## src/rtl/uart_tx_fifo.sv

```systemverilog
// Byte FIFO in front of a UART transmitter: buffers producer writes and launches
// them one at a time through the transmitter's begin/busy/done handshake.
module uart_tx_fifo #(
  parameter int unsigned DEPTH      = 16,
  parameter int unsigned ADDR_WIDTH = 4
) (
  input  logic                  i_clock,
  input  logic                  i_reset_n,
  input  logic                  i_wrEn,
  input  logic [7:0]            i_wrData,
  output logic                  o_full,
  output logic                  o_empty,
  output logic [ADDR_WIDTH:0]   o_count,
  output logic                  o_overflow,
  output logic                  o_idle,
  output logic                  o_txBegin,
  output logic [7:0]            o_txData,
  input  logic                  i_txBusy,
  input  logic                  i_txDone
);

  typedef enum logic [1:0] {
    StIdle,
    StLaunch,
    StWaitBusy,
    StWaitDone
  } state_e;

  localparam logic [ADDR_WIDTH:0] FullCount = (ADDR_WIDTH + 1)'(DEPTH);

  state_e                state_q, state_d;
  logic [7:0]            mem_q [DEPTH];
  logic [ADDR_WIDTH-1:0] wr_ptr_q, rd_ptr_q;
  logic [ADDR_WIDTH:0]   count_q, count_d;
  logic                  overflow_q;
  logic                  tx_begin_q;
  logic [7:0]            tx_data_q;

  logic full, empty, push, pop;

  assign full  = (count_q == FullCount);
  assign empty = (count_q == '0);
  // Full is judged on the registered count, so a same-cycle pop cannot rescue a write.
  assign push  = i_wrEn && !full;
  assign pop   = (state_q == StIdle) && !empty && !i_txBusy;

  always_comb begin
    count_d = count_q;
    if (push && !pop) begin
      count_d = count_q + (ADDR_WIDTH + 1)'(1);
    end else if (pop && !push) begin
      count_d = count_q - (ADDR_WIDTH + 1)'(1);
    end
  end

  always_comb begin
    state_d = state_q;
    unique case (state_q)
      StIdle: begin
        if (pop) state_d = StLaunch;
      end
      StLaunch: begin
        state_d = StWaitBusy;
      end
      StWaitBusy: begin
        // A done with no visible busy phase means the frame is already finished.
        if (i_txDone) begin
          state_d = StIdle;
        end else if (i_txBusy) begin
          state_d = StWaitDone;
        end
      end
      StWaitDone: begin
        if (i_txDone) state_d = StIdle;
      end
      default: state_d = StIdle;
    endcase
  end

  always_ff @(posedge i_clock) begin
    if (push) begin
      mem_q[wr_ptr_q] <= i_wrData;
    end
  end

  always_ff @(posedge i_clock or negedge i_reset_n) begin
    if (!i_reset_n) begin
      state_q    <= StIdle;
      wr_ptr_q   <= '0;
      rd_ptr_q   <= '0;
      count_q    <= '0;
      overflow_q <= 1'b0;
      tx_begin_q <= 1'b0;
      tx_data_q  <= 8'h00;
    end else begin
      state_q    <= state_d;
      count_q    <= count_d;
      overflow_q <= i_wrEn && full;
      tx_begin_q <= pop;
      if (push) begin
        wr_ptr_q <= wr_ptr_q + ADDR_WIDTH'(1);
      end
      if (pop) begin
        rd_ptr_q  <= rd_ptr_q + ADDR_WIDTH'(1);
        tx_data_q <= mem_q[rd_ptr_q];
      end
    end
  end

  assign o_full     = full;
  assign o_empty    = empty;
  assign o_count    = count_q;
  assign o_overflow = overflow_q;
  assign o_txBegin  = tx_begin_q;
  assign o_txData   = tx_data_q;
  assign o_idle     = empty && (state_q == StIdle) && !i_txBusy;

endmodule

```

## config.mk

```make
export PLATFORM = asap7
export DESIGN_NAME = uart_tx_fifo
export DESIGN_NICKNAME = d
export VERILOG_FILES = /design/src/rtl/uart_tx_fifo.sv
export SDC_FILE = /design/constraint.sdc
export NUM_CORES = 1
export LEC_CHECK = 0
export CAP_MARGIN = 25
export CORE_ASPECT_RATIO = 0.6
export CORE_MARGIN = 2
export CORE_UTILIZATION = 32
export CORNER = BC
export DETAILED_ROUTE_END_ITERATION = 10
export DONT_BUFFER_PORTS = 1
export PLACE_DENSITY = 0.55
export SLEW_MARGIN = 20
export SYNTH_ARGS = -nofsm -noshare
export SYNTH_HDL_FRONTEND = slang
export SYNTH_SLANG_ARGS = --single-unit
```

## constraint.sdc

```tcl
# times in ps, capacitances in fF
create_clock -name i_clock -period 325 [get_ports i_clock]
set_clock_uncertainty 5 [all_clocks]
set_input_delay 65 -clock i_clock [delete_from_list [all_inputs] [get_ports i_clock]]
set_output_delay 65 -clock i_clock [all_outputs]
set_load 2 [all_outputs]
```

==> out/metrics.yaml <==
flow_run:
  drv_cap: 0
clocking:
  clk-insertion-delay-late_ps: 61
  cts_max_level: 4
  cts_setup_buffers: 0
  cts.sinks: 153
  numCtsBuffers: 17
  path_clk_slew_ps: 10
  cts_tree: "done"
  root_buffer: "BUFx8"
  cts.path.max_buffers: 2
worst_setup_path:
  crit_family: "simple AND/OR/NAND/NOR gates"
  cp-start-kind: "flop"
  critPathMaxFanout: 16
  crit_path_frequent_cell: "AND4x1"
  max_stage_delay_ps: 67
  arrival_ps: 323
  r2r-end: "mem_q[13][5]"
  cp-end-kind: "flop"
  ff2ff_path_depth: 6
  rr_startpoint: "o_count[2]"
  cp_slowest_cell: "AND4x1"
  path_buf_inv: 1
  r2r_slack_ps: 49
  crit_chain: "AND4x1 -> AOI21x1 -> BUFx3 -> AND4x1 -> NOR2x1 -> AO21x1"
  required_ps: 373
  path_class: "flop to flop"
drt:
  m4_length_um: 189
  ant_nets: 0
  drt_wl_total_um: 2310
  vias: 7022
  drc: 0
  via_per_inst: 7.41
  wl_m3_um: 885
  drt_iter0_drc: 175
  drt_pre_antenna_iters: 3
  avgRoutedWirePerCell_um: 2.44
  m2Wirelength_um: 1190
grt:
  grt_pass1_vias: 5852
  gr-total-overflow: 0
  grt_util_all_layers: 0.0544
  grt_pass1_wl_um: 3400
  grt_max_degree: 50
sta:
  max_freq_ghz: 3.63
  fin_crit_sh: 0.848
  setup_tns_ps: 0
  drv_slew: 0
  grt_setup_unrepaired: "false"
  period_needed_ps: 276
  worst_slew_margin_rel: 0.628
  layout_setup_ws_ps: 49.5
  setup_viol: 0
  timing.final.hold_violations: 0
  worstMarginPinSlew_ps: 119
layout:
  nNetsFinal: 845
  area_growth_syn_to_layout_pct: 6.03
  drive_gt1_frac: 0.219
  n_antenna_cell: 0
  layout_commonest_cell: "NOR2x1"
  most-common-layout-cells: "NOR2x1, DFFHQNx1, AO21x1"
floorplan:
  dieArea_um2: 508
  coreArea_um2: 333
  num_rows: 52
  io_pins: 31
  start_util: 0.327
  die_h_um: 18.3
  die_w_um: 27.8
status:
  status: "finished, final reports clean"
synth:
  synth_ff_type: "DFFHQNx1"
  async_reset_ff_frac: 0.163
  syn_avg_cell_area_um2: 0.130
  ys_seq_area_frac: 0.430
  syn-instance-count: 835
  synth_warnings: 1
  synth.distinct_cells: 34
  synth_area_um2: 109
  synth_seq_cells: 153
hold_path:
  hold_path_depth: 1
  hold_end: "mem_q[0][0]"
  worstHoldStart: "i_wrData[0]"
  worstHoldPathType: "input port to flop"
placement:
  hpwlAfterDp_um: 1480
  portBuffers: 0
  place_ws_ps: 52.8
  globalplace.congestion: 0.538
power_and_ir_drop:
  p_leak_nw: 65.8
  max-vdd-ir-drop_mv: 8.09
  powerDensity_nw_per_um2: 38600
## logic make-up after synthesis
group / Yosys count / synth area share
AO/OA/AOI/OAI: 237 / 0.229
XOR/XNOR: 9 / 0.0133
adder cells (fa/ha/maj): 2 / 0.00308
buffers and inverters: 155 / 0.0886
flip-flops: 153 / 0.430
other: 1 / 0.000402
AND/OR/NAND/NOR: 278 / 0.236
## cell usage after synthesis, types with 2 or more instances
cell type    number  area share
OAI21x1           8      0.0086
INVx1            87       0.035
INVx2             2      0.0011
AO21x2           17       0.016
NAND2x1          68       0.055
OA21x2            5      0.0047
OR2x2             3      0.0024
OA211x2          67       0.072
NOR2x1          134        0.11
AND4x1            8      0.0075
DFFHQNx1        128        0.34
BUFx3             7      0.0056
XNOR2x2           9       0.013
AO32x1            2      0.0021
OA31x2            9       0.018
DFFASRHQNx1      25       0.087
BUFx2            48       0.032
AOI21x1           4      0.0043
AOI211x1          2      0.0032
BUFx6f           11       0.015
AND3x1           13       0.010
OR3x1            26       0.021
AND2x2           16       0.013
AO21x1          121       0.097
AND5x1            2      0.0021
AND5x2            5       0.013
## worst max-delay path by stage
stage / startpoint / to / slack [ps] / cells past startpoint
2_1_floorplan: o_count[2] / o_count[3] / 74 / 9
3_3_place_gp: o_count[2] / mem_q[9][6] / 57 / 6
3_5_place_dp: o_count[2] / mem_q[9][2] / 53 / 6
4_1_cts: o_count[2] / mem_q[9][3] / 55 / 6
5_1_grt: o_count[2] / mem_q[9][3] / 44 / 6
6_report: o_count[2] / mem_q[13][5] / 49 / 6
## through the flow
stage	instance area [um^2]	instances	utilization	hold WS, ps	total power, W
after floorplan	110	859	-	39.9	0.00346
after global placement	108	910	0.326	41.7	0.00361
after detailed placement	108	910	0.326	41.3	0.00361
after CTS	115	947	0.347	0.0942	0.00446
after global routing	115	947	0.347	0.799	0.00460
final	115	947	0.347	3.66	0.00445
## sequential cells by signal, indices dropped and copies added (netlist names)
register / flops
wr_ptr_q: 4
rd_ptr_q: 4
o_txData: 8
o_count: 5
state_q: 2
o_overflow: 1
mem_q: 128
o_txBegin: 1
## area by class of cell
type / count / area (um^2)
Clock buffer: 24 / 6.02
Inverter: 89 / 3.92
Tie cell: 25 / 1.09
Sequential cell: 153 / 46.8
Fill cell: 1552 / 217
Multi-Input combinational cell: 526 / 52.3
Clock inverter: 7 / 0.539
Timing Repair Buffer: 19 / 1.63
Tap cell: 104 / 3.03
## layer usage
layer	track usage	part of all wire	vias up
M5	0.0133	0.017	0
M3	0.0819	0.38	332
M2	0.156	0.52	3914
M6	0	0	0
M1	-	-	2726
M4	0.0180	0.082	50
M7	0	0	-
## where the power goes
part / total, W / internal [W] / switching (W)
clock network: 0.000841 / 0.000527 / 0.000314
registers: 0.00172 / 0.00140 / 0.000320
logic: 0.00189 / 0.00101 / 0.000881
## worst reg2reg max path: stages (launching register included)
cell and delay, ps:
DFFASRHQNx1 60, AND4x1 38, AOI21x1 29, BUFx3 29
AND4x1 68, NOR2x1 23, AO21x1 18
## what timing repair did
action,in CTS,in global routing
hold endpoints to repair,32,0
hold buffers,6,0
resized for setup,0,0
(Power assumes the default switching activity.)
